### src/rtl/axi_grid_mni.sv
// axi_grid_mni -- master-side network interface of the AXI grid.
//
// Grid AW/W/AR flits arriving at this node are replayed as AXI manager traffic
// onto a single local subordinate. B and R beats are wrapped back into grid
// flits addressed to the slave-side NI that issued the request. One write and
// one read may be outstanding at a time. The two paths are independent.
//
// Ports:
//   clk_i, arst_ni                     clock, asynchronous active-low reset
//   req_o / resp_i                     AXI manager request / subordinate response
//   grid_aw_i/_valid_i/_ready_o        incoming write-address flit
//   grid_w_i/_valid_i/_ready_o         incoming write-data flit
//   grid_ar_i/_valid_i/_ready_o        incoming read-address flit
//   grid_b_o/_valid_o/_ready_i         outgoing write-response flit
//   grid_r_o/_valid_o/_ready_i         outgoing read-data flit

package axi_default_param_pkg;
    typedef logic [3:0]  grid_id_t;
    typedef logic [3:0]  axi_id_t;
    typedef logic [31:0] axi_addr_t;
    typedef logic [31:0] axi_data_t;
    typedef logic [3:0]  axi_strb_t;

    typedef struct packed {
        axi_id_t     id;
        axi_addr_t   addr;
        logic [7:0]  len;
        logic [2:0]  size;
        logic [1:0]  burst;
    } aw_chan_t;

    typedef struct packed {
        axi_data_t   data;
        axi_strb_t   strb;
        logic        last;
    } w_chan_t;

    typedef struct packed {
        axi_id_t     id;
        logic [1:0]  resp;
    } b_chan_t;

    typedef struct packed {
        axi_id_t     id;
        axi_addr_t   addr;
        logic [7:0]  len;
        logic [2:0]  size;
        logic [1:0]  burst;
    } ar_chan_t;

    typedef struct packed {
        axi_id_t     id;
        axi_data_t   data;
        logic [1:0]  resp;
        logic        last;
    } r_chan_t;

    typedef struct packed {
        aw_chan_t    aw;
        logic        aw_valid;
        w_chan_t     w;
        logic        w_valid;
        logic        b_ready;
        ar_chan_t    ar;
        logic        ar_valid;
        logic        r_ready;
    } mni_req_t;

    typedef struct packed {
        logic        aw_ready;
        logic        w_ready;
        b_chan_t     b;
        logic        b_valid;
        logic        ar_ready;
        r_chan_t     r;
        logic        r_valid;
    } mni_resp_t;

    typedef struct packed { grid_id_t src; grid_id_t dst; aw_chan_t payload; } grid_aw_chan_t;
    typedef struct packed { grid_id_t src; grid_id_t dst; w_chan_t  payload; } grid_w_chan_t;
    typedef struct packed { grid_id_t src; grid_id_t dst; b_chan_t  payload; } grid_b_chan_t;
    typedef struct packed { grid_id_t src; grid_id_t dst; ar_chan_t payload; } grid_ar_chan_t;
    typedef struct packed { grid_id_t src; grid_id_t dst; r_chan_t  payload; } grid_r_chan_t;
endpackage

module axi_grid_mni #(
    parameter type req_t          = axi_default_param_pkg::mni_req_t,
    parameter type resp_t         = axi_default_param_pkg::mni_resp_t,
    parameter type grid_id_t      = axi_default_param_pkg::grid_id_t,
    parameter type grid_aw_chan_t = axi_default_param_pkg::grid_aw_chan_t,
    parameter type grid_w_chan_t  = axi_default_param_pkg::grid_w_chan_t,
    parameter type grid_b_chan_t  = axi_default_param_pkg::grid_b_chan_t,
    parameter type grid_ar_chan_t = axi_default_param_pkg::grid_ar_chan_t,
    parameter type grid_r_chan_t  = axi_default_param_pkg::grid_r_chan_t,
    parameter grid_id_t NI_ID     = '0
) (
    input  logic          clk_i,
    input  logic          arst_ni,
    output req_t          req_o,
    input  resp_t         resp_i,
    input  grid_aw_chan_t grid_aw_i,
    input  logic          grid_aw_valid_i,
    output logic          grid_aw_ready_o,
    input  grid_w_chan_t  grid_w_i,
    input  logic          grid_w_valid_i,
    output logic          grid_w_ready_o,
    input  grid_ar_chan_t grid_ar_i,
    input  logic          grid_ar_valid_i,
    output logic          grid_ar_ready_o,
    output grid_b_chan_t  grid_b_o,
    output logic          grid_b_valid_o,
    input  logic          grid_b_ready_i,
    output grid_r_chan_t  grid_r_o,
    output logic          grid_r_valid_o,
    input  logic          grid_r_ready_i
);

    typedef enum logic [1:0] {W_IDLE, W_AW, W_DATA, W_RESP} w_state_e;
    typedef enum logic [1:0] {R_IDLE, R_AR, R_DATA}         r_state_e;

    w_state_e w_state_q, w_state_d;
    r_state_e r_state_q, r_state_d;
    axi_default_param_pkg::aw_chan_t aw_q, aw_d;
    axi_default_param_pkg::ar_chan_t ar_q, ar_d;
    grid_id_t wr_src_q, wr_src_d;
    grid_id_t rd_src_q, rd_src_d;

    logic aw_hs, aw_acc, w_last_hs, b_hs;
    logic ar_hs, ar_acc, r_last_hs;

    // Handshakes are formed from this block's own outputs, which already
    // encode the current state, so each one can only fire in its own state.
    assign aw_hs     = grid_aw_valid_i & grid_aw_ready_o;
    assign aw_acc    = req_o.aw_valid & resp_i.aw_ready;
    assign w_last_hs = req_o.w_valid & resp_i.w_ready & req_o.w.last;
    assign b_hs      = grid_b_valid_o & grid_b_ready_i;
    assign ar_hs     = grid_ar_valid_i & grid_ar_ready_o;
    assign ar_acc    = req_o.ar_valid & resp_i.ar_ready;
    assign r_last_hs = grid_r_valid_o & grid_r_ready_i & resp_i.r.last;

    // The routing check below is the only consumer of the dst fields.
    logic unused_dst;
    assign unused_dst = ^{grid_aw_i.dst, grid_w_i.src, grid_w_i.dst, grid_ar_i.dst};

    // State register.
    // NOTE: the holding registers are reset too so the AW/AR payload driven
    // while idle is a defined '0 rather than X after power-up.
    always_ff @(posedge clk_i or negedge arst_ni) begin
        if (!arst_ni) begin
            w_state_q <= W_IDLE;
            r_state_q <= R_IDLE;
            aw_q      <= '0;
            ar_q      <= '0;
            wr_src_q  <= '0;
            rd_src_q  <= '0;
        end else begin
            // NOTE: non-blocking assignments so every flop samples the
            // pre-edge value of the others, independent of statement order.
            w_state_q <= w_state_d;
            r_state_q <= r_state_d;
            aw_q      <= aw_d;
            ar_q      <= ar_d;
            wr_src_q  <= wr_src_d;
            rd_src_q  <= rd_src_d;
        end
    end

    // Write next-state logic.
    always_comb begin
        // NOTE: every output of this block gets a hold default first; a path
        // that skips an assignment would otherwise infer a latch.
        w_state_d = w_state_q;
        aw_d      = aw_q;
        wr_src_d  = wr_src_q;
        unique case (w_state_q)
            W_IDLE: if (aw_hs) begin
                aw_d      = grid_aw_i.payload;
                wr_src_d  = grid_aw_i.src;
                w_state_d = W_AW;
            end
            W_AW:   if (aw_acc)    w_state_d = W_DATA;
            W_DATA: if (w_last_hs) w_state_d = W_RESP;
            W_RESP: if (b_hs)      w_state_d = W_IDLE;
            default:               w_state_d = W_IDLE;
        endcase
    end

    // Read next-state logic.
    always_comb begin
        r_state_d = r_state_q;
        ar_d      = ar_q;
        rd_src_d  = rd_src_q;
        unique case (r_state_q)
            R_IDLE: if (ar_hs) begin
                ar_d      = grid_ar_i.payload;
                rd_src_d  = grid_ar_i.src;
                r_state_d = R_AR;
            end
            R_AR:   if (ar_acc)    r_state_d = R_DATA;
            R_DATA: if (r_last_hs) r_state_d = R_IDLE;
            default:               r_state_d = R_IDLE;
        endcase
    end

    // Output logic for both FSMs. Payloads are always driven; only the
    // valid/ready strobes depend on state, so they alone need gating.
    always_comb begin
        req_o           = '0;
        req_o.aw        = aw_q;
        req_o.ar        = ar_q;
        req_o.w         = grid_w_i.payload;
        grid_aw_ready_o = 1'b0;
        grid_w_ready_o  = 1'b0;
        grid_ar_ready_o = 1'b0;
        grid_b_valid_o  = 1'b0;
        grid_r_valid_o  = 1'b0;
        grid_b_o.src     = NI_ID;
        grid_b_o.dst     = wr_src_q;
        grid_b_o.payload = resp_i.b;
        grid_r_o.src     = NI_ID;
        grid_r_o.dst     = rd_src_q;
        grid_r_o.payload = resp_i.r;

        unique case (w_state_q)
            W_IDLE: grid_aw_ready_o = 1'b1;
            W_AW:   req_o.aw_valid  = 1'b1;
            W_DATA: begin
                req_o.w_valid  = grid_w_valid_i;
                grid_w_ready_o = resp_i.w_ready;
            end
            W_RESP: begin
                grid_b_valid_o = resp_i.b_valid;
                req_o.b_ready  = grid_b_ready_i;
            end
            default: ;
        endcase

        unique case (r_state_q)
            R_IDLE: grid_ar_ready_o = 1'b1;
            R_AR:   req_o.ar_valid  = 1'b1;
            R_DATA: begin
                grid_r_valid_o = resp_i.r_valid;
                req_o.r_ready  = grid_r_ready_i;
            end
            default: ;
        endcase
    end

`ifdef SIMULATION
    // Misrouted flits are still consumed; this only flags them.
    a_aw_dst: assert property (@(posedge clk_i) disable iff (!arst_ni)
        aw_hs |-> grid_aw_i.dst == NI_ID) else $error("misrouted AW flit");
    a_w_dst: assert property (@(posedge clk_i) disable iff (!arst_ni)
        (grid_w_valid_i & grid_w_ready_o) |-> grid_w_i.dst == NI_ID) else $error("misrouted W flit");
    a_ar_dst: assert property (@(posedge clk_i) disable iff (!arst_ni)
        ar_hs |-> grid_ar_i.dst == NI_ID) else $error("misrouted AR flit");
`endif

endmodule

### config.mk
export PLATFORM = ihp-sg13g2
export DESIGN_NAME = axi_grid_mni
export DESIGN_NICKNAME = d
export VERILOG_FILES = /design/src/rtl/axi_grid_mni.sv
export SDC_FILE = /design/constraint.sdc
export NUM_CORES = 1
export LEC_CHECK = 0
export BUFFER_PORTS_ARGS = -buffer_cell sg13g2_buf_2
export CAP_MARGIN = 20
export CELL_PAD_IN_SITES_DETAIL_PLACEMENT = 1
export CELL_PAD_IN_SITES_GLOBAL_PLACEMENT = 2
export CORE_ASPECT_RATIO = 0.6
export CORE_MARGIN = 20
export CORE_UTILIZATION = 23
export CTS_CLUSTER_SIZE = 6
export DETAILED_ROUTE_END_ITERATION = 6
export GPL_TIMING_DRIVEN = 0
export PLACE_DENSITY = 0.88
export SYNTH_ARGS = -nofsm -noshare
export SYNTH_HDL_FRONTEND = slang
export SYNTH_SLANG_ARGS = --single-unit
### constraint.sdc
create_clock -name clk_i -period 0.8 [get_ports clk_i]
set_input_delay 0.12 -clock clk_i [delete_from_list [all_inputs] [get_ports clk_i]]
set_output_delay 0.12 -clock clk_i [all_outputs]
set_load 0.01 [all_outputs]
After elaboration in Yosys (flattened, before gate mapping)
Cells that the tools add are included.
- register bits after elaboration: 110
- input bits: 216
- output and inout port bits: 206
- word-level logic and storage cells: 60
- equality and inequality tests: 12
- mux-type cells: 19
- bitwise logic cells: 9
- reductions and logical operators: 6
- operators with widths (cell ; count):
    two-way mux 2 bit ; 7
    inequality test 2 bit, second input constant ; 7
    two-way mux 1 bit ; 10
    AND 1 bit ; 9
    one-hot mux 2 bit (4 select lines) ; 1
    equality test 2 bit, second input constant ; 3
    one-hot mux 2 bit (3 select lines) ; 1
    equality test 2 x 1 -> 1 bit, second input constant ; 2
    logical NOT 2 bit ; 2
    AND reduction 2 bit ; 2
    AND reduction 4 bit ; 1
    AND reduction 3 bit ; 1

Logic depth before layout (Yosys ltp)
Gate-level depths: netlist of run 1.
- depth after elaboration: 6
- mapped depth: 5
- mapped depth without buffers: 3

Worst setup path before layout of run 1
Ideal clock, no wire load.
- kind: reg2reg
- start point: register w_state_q[0]
- end point: register aw_q, in the netlist req_o[100]
- setup time: 0.118 ns
- arrival: 0.701 ns
- required time: 0.682 ns
- setup slack: -0.019 ns
- cell stages (with the launch flop): 6
- buffers on the path: 2
- period minus slack after synthesis: 0.819 ns
- cell sequence: dfrbpq_1 > nor2_2 > nand2_2 > buf_8 > buf_16 > mux2_1
- word-level cells in the longest chain between the ends: 4
- RTL lines (element ; RTL line ; RTL):
    start, declared ; 121 ; w_state_e w_state_q, w_state_d;
    start signal, assigned ; 159 ; w_state_q <= w_state_d;
    logical NOT 2 bit ; 224 ; unique case (w_state_q)
    two-way mux 1 bit ; 224 ;
    named net grid_aw_ready_o ; 103 ; output logic grid_aw_ready_o,
    AND 1 bit ; 133 ; assign aw_hs = grid_aw_valid_i & grid_aw_ready_o;
    AND reduction 2 bit (no line) ; n/a ;
    end signal, assigned ; 161 ; aw_q <= aw_d;
    end, declared ; 123 ; axi_default_param_pkg::aw_chan_t aw_q, aw_d;
The timed path passes the listed nets, and every way through them passes these cells.
A chain may end at the register's enable or synchronous reset.

Final worst setup path of run 1
- start point: register w_state_q[1]
- end point: register aw_q, in the netlist req_o[99]
- word-level cells in the longest chain between the ends: 4
- RTL lines (element ; RTL line):
    logical NOT 2 bit * ; 175, 224
    two-way mux 1 bit ; 224
    AND 1 bit ; 133
    AND reduction 2 bit (no line) * ; n/a
Every way passes the cells marked *; elsewhere a longest branch is shown, timed or not.

==> metrics.txt, run 1 <==
die area=0.05567 mm2; most area-consuming cells after synthesis=dfrbpq_1, mux2_1, buf_1; Slew Viols, Final=0; CP Class=reg -> reg; RSZ-0062 raised after global routing=true; cell taking the most area after synthesis=dfrbpq_1; CTS tree=built; Worst Setup EP=req_o[99]; arrival time worst endpoint=1.13 ns; Tcrit/Tclk final=118.8%; vias per inst=5.004; Synth Area per Inst=25.31 um2; commonest cells in the netlist=dfrbpq_1, mux2_1, buf_1; Static Leakage=1451 nW; grt peak-use layer=Metal2; H-tree depth=4; Worst Path Max Fanout=8; YS warnings=1; Fin Clk Skew=0.009243 ns; GR Util Metal4=0.1488%; Tmin final=0.9501 ns; Yosys cell types=22; DIE WIDTH=291.6 um; Placement Rows=39; Worst R2R Start=w_state_q[1]; Metal2 usage=18.56%; main combinational cell family by area after synthesis=multiplexers; compound-gate portion of the synthesized area=0.4982%; Worst Reg2Reg Path Length in Cells=7; power per cell area=1698 mW/mm2; via count=4,233; share of layout cells above drive strength 1=47.75%; Seq/Total Area, Yosys=61.71%; worst vdd ir=0.01208 V; hold slack final=0.01188 ns; Root Buffer=buf_8; dpl ws=-0.7850 ns; DP HPWL=24,960 um; Top FF cell, synth=dfrbpq_1; DR iter-0 viols=162; flops & latches, synth=110; drt pass-1 iters=4; grt total ovfl=0; simple-gate portion of the synthesized area=2.285%; R2R Setup Slk=-0.15 ns; max cap viols=0; RR Endpoint=req_o[99]; most frequent cell after synthesis=dfrbpq_1; worst relative slew slack=89.63%; final setup fails=115; initial antenna violation count=0; overall routed net length=32,620 um; TNS Setup=-12.68 ns; Max clock buf depth=2; worst skew pair latency=0.31 ns; die height=190.9 um; clock sink total=110; DRC errors left=0; cts bufs inserted=17; largest net degree at the start of global routing=17; actual slew at the worst max-slew pin=0.2600 ns; routability cong.=0.6219; max-fanout violation count=1; IO Pins=422; DR WL/cell=38.56 um; PnR worst setup slack=-0.1501 ns; vias in the first global route=4,652; mux contribution to synthesized area=22.09%; PortBufs=317; Final Hold Viols=0; total power=0.02586 W; # nets final=1,049; maximum clock frequency=1053 MHz; WP data required=0.98 ns; crit path launch=w_state_q[1]; area grow syn2layout=74.42%; area of the core=0.03701 mm2; post-synthesis xor/xnor area fraction=0%; Clock Pin Slew Worst Setup and Hold Paths=0.03 ns; Worst setup SP type=flop; Hold Path Class=in -> reg; Setup crit end kind=flop; Metal3 global-route usage=11.39%; Syn Std Cell Area=0.008733 mm2; initial core utilization=23.60%; global-route wire length before repair=43,430 um; Detail Route Antenna Nets=0; Tap Count=0; area share of the largest cell type after synthesis=61.71%; Ant. Diodes=0; GRT Total Usage=7.318%; status=complete, but fails checks; Synth Instances=345; violated checks=max-fanout violations, negative setup slack
==> sequential cells by signal (all words and copies together) (netlist names) <==
register	count
rd_src_q	4
r_state_q	2
w_state_q	2
wr_src_q	4
req_o	98
==> cells in the final DEF (no fill, tap or decap), types with 2 or more instances in the layout <==
cell type / instances
inv_1: 3
nand2_2: 3
dfrbpq_2: 10
mux2_1: 103
buf_8: 13
buf_2: 323
buf_4: 3
buf_1: 122
mux2_2: 3
and2_1: 4
buf_16: 42
dlygate4sd3_1: 91
a21oi_1: 2
tielo: 8
nor2_2: 3
dfrbpq_1: 100
nor2b_2: 2
and3_1: 2
==> metal layers <==
metal	vias to the layer above	routed length, um
Metal1	2159	-
Metal2	2029	18950
Metal3	43	13360
Metal4	2	299
Metal5	-	6
==> worst min-delay path by stage <==
stage,start,end,cells after the start
5_1_grt,grid_ar_i[48],req_o[50],2
2_1_floorplan,resp_i[49],w_state_q[0],1
4_1_cts,grid_aw_i[39],req_o[130],2
3_5_place_dp,resp_i[49],w_state_q[0],2
3_3_place_gp,resp_i[49],w_state_q[0],2
6_report,grid_aw_i[11],req_o[102],2
==> where the power goes <==
part	internal [W]	total [W]	switching, W
logic	0.00542	0.00871	0.00329
clock network	0.00319	0.00490	0.00171
registers	0.0112	0.0122	0.00100
==> repair_timing <==
item / CTS / global route
pin swaps: 8 / 3
gates resized for setup: 80 / 21
endpoints found under the setup margin: 134 / 123
hold buffers: 69 / 22
endpoints found under the hold margin: 69 / 22
setup buffers: 21 / 6
==> stage by stage <==
step | instances | instance area [um2] | utilization [%]
4_1_cts | 820 | 14710 | 39.76
3_3_place_gp | 669 | 11660 | 31.51
2_1_floorplan | 352 | 8787 | -
6_report | 846 | 15230 | 41.16
3_5_place_dp | 699 | 11880 | 32.10
5_1_grt | 846 | 15230 | 41.16
==> layout make-up <==
class	count	area, um2
Fill cell	2437	21780
Timing Repair Buffer	463	5561
Sequential cell	110	5407
Multi-Input combinational cell	130	2186
Buffer	101	1152
Clock buffer	30	843.7
Tie cell	8	58.06
Inverter	2	12.70
Clock inverter	2	10.89
==> logic make-up (layout without fill, tap and decap cells) <==
group / after synthesis / count (layout)
DFF: 110 / 110
muxes: 106 / 106
other: 1 / 8
and+or+nand+nor: 20 / 20
AOI/OAI and AO/OA: 4 / 4
buffers and inverters: 104 / 598
==> worst max-delay path, cell delays in order, from the launching register on <==
cell      delay (ns)
dfrbpq_2        0.21
buf_2           0.08
nor2_2          0.06
nand2_2         0.08
buf_16          0.11
buf_16          0.08
buf_16          0.07
mux2_1          0.13
(Power assumes the default switching activity.)
==> inputs of run 2 (changes only) <==
CTS_BUF_LIST = sg13g2_buf_16   (was unset)
==> run 2 against run 1 <==
Against the previous run:
- the run still ends with max-fanout violations, negative setup slack unresolved
- critical path depth fell by 1
- clock-buffer cell count shrank 13
- global-route usage fell by 0.57 points
- via count shrank 9.8%
- worst hold slack gained 0.053 ns
- setup slack improved by 0.050 ns
- register-to-register slack better by 0.05 ns
- design area is 9.4% lower
- sequential share of layout area grew 3.6 points
- flip-flop and latch count unchanged
- fmax rose by 5.6%
- highest routed layer is now Metal4
==> metrics.txt, run 2 (synthesis results as in run 1) <==
worst skew pair latency=0.22 ns; DR iter-0 viols=95; drt pass-1 iters=4; largest net degree at the start of global routing=17; WP data required=0.90 ns; Core Util, Final=37.28%; worst relative slew slack=89.50%; DR WL/cell=38.81 um; Hold Path Class=in -> reg; Crit path max-delay family=buffers and inverters; worst vdd ir=0.01334 V; RSZ-0062 raised after global routing=true; share of layout cells above drive strength 1=52.44%; vias per inst=5.030; FILL cells=2,510; crit path max-delay cell type=dfrbpq_2; Tcrit/Tclk final=112.5%; global-route wire length before repair=39,900 um; power per cell area=1837 mW/mm2; PnR worst setup slack=-0.1001 ns; DP HPWL=24,960 um; Detail Route Antenna Nets=0; Root Buffer=buf_16; final setup fails=113; Largest register FFs=98; total power=0.02535 W; crit-path cells=nor2_2, nand2_2, buf_16, buf_16, buf_16, mux2_1; die area=0.05567 mm2; cts bufs inserted=17; critical path's largest stage delay=0.19 ns; leading cell type in the layout, fill and taps excluded=buf_2; grt total ovfl=0; via count=3,818; GR Util Metal4=0.1488%; total buffers and inverters traversed by the critical path=3; Max clock buf depth=2; maximum clock frequency=1111 MHz; actual slew at the worst max-slew pin=0.2634 ns; clock sink total=110; footprint of the multi-input gates=0.002186 mm2; CTS tree=built; Tmin final=0.9001 ns; register area=0.005396 mm2; Worst Path Max Fanout=8; Metal3 global-route usage=11.45%; DIE WIDTH=291.6 um; violated checks=max-fanout violations, negative setup slack; Worst setup SP type=flop; Final Hold Viols=0; Ant. Diodes=0; Area after DPL=0.01188 mm2; IO Pins=422; overall routed net length=29,460 um; status=complete, but fails checks; area of the core=0.03701 mm2; Placement Rows=39; CP Class=reg -> reg; Setup crit end kind=flop; # nets final=962; DRC errors left=0; Static Leakage=1517 nW; most frequent cells in the layout=buf_2, buf_1, dfrbpq_1; TNS Setup=-7.736 ns; routability cong.=0.6219; GRT Total Usage=6.750%; Metal2 usage=15.89%; grt peak-use layer=Metal2; arrival time worst endpoint=1.00 ns; max cap viols=0; PortBufs=317; Fin Clk Skew=0.002592 ns; most frequent cell on the critical path=buf_16; Non-Filler Cell Area, Final=0.01379 mm2; max-fanout violation count=1; area grow syn2layout=57.97%; Slew Viols, Final=0; die height=190.9 um; initial antenna violation count=0; vias in the first global route=4,378; hold slack final=0.06478 ns; Clock Pin Slew Worst Setup and Hold Paths=0.03 ns; initial core utilization=23.60%; H-tree depth=4; Tap Count=0
## run 2: repair_timing
| item | CTS | global route |
|---|---|---|
| gates cloned | 0 | 0 |
| setup buffers | 22 | 10 |
| hold buffers | 0 | 0 |
| pin swaps | 11 | 3 |
| resized for setup | 81 | 18 |
| setup endpoints to repair | 152 | 125 |
## run 2: final cells by class
cell class / instances / area share (%)
sequential: 110 / 39.12
multi-input combinational: 130 / 15.85
timing repair buffer: 376 / 29.99
tie: 8 / 0.4209
inverter: 2 / 0.09207
buffer: 101 / 8.352
clock inverter: 15 / 0.5919
clock buffer: 17 / 5.590
## run 2: per-layer routing
metal   routed length [um]  vias to the layer above  part of all wire, %
Metal5                   0                        -                    0
Metal4                 259                        0                 0.88
Metal3               13220                       26                   45
Metal2               15980                     1806                   54
Metal1                   -                     1986                    -
## run 2: path summary, 6_finish.rpt
kind | from | to | slack (ns) | cells past startpoint
worst min register to register | req_o[96] | req_o[96] | 0.31 | 1
worst min-delay path | resp_i[49] | w_state_q[0] | 0.06 | 2
worst max register to register | r_state_q[0] | req_o[43] | -0.10 | 6
max in group asynchronous | arst_ni | req_o[133] | 0.05 | 6
worst max-delay path | r_state_q[0] | req_o[43] | -0.10 | 6
min in group asynchronous | arst_ni | req_o[2] | 0.32 | 3
## run 2: worst reg2reg max path: stages, from the launching register on
cell      delay [ns]
dfrbpq_2        0.19
nor2_2          0.08
nand2_2         0.10
buf_16          0.11
buf_16          0.08
buf_16          0.08
mux2_1          0.15
## run 2: stage by stage
| stage | worst slack [ns] | cells |
|---|---|---|
| 2_1_floorplan | 0.005917 | 352 |
| 4_1_cts | -0.1393 | 753 |
| 6_report | -0.1001 | 759 |
| 3_5_place_dp | -0.7850 | 699 |
| 5_1_grt | -0.1545 | 759 |
| 3_3_place_gp | -1.051 | 669 |
## run 2: power breakdown
part	internal (W)	switching, W
logic	0.00517	0.00318
registers	0.0112	0.000931
clock network	0.00313	0.00172
total	0.0195	0.00582
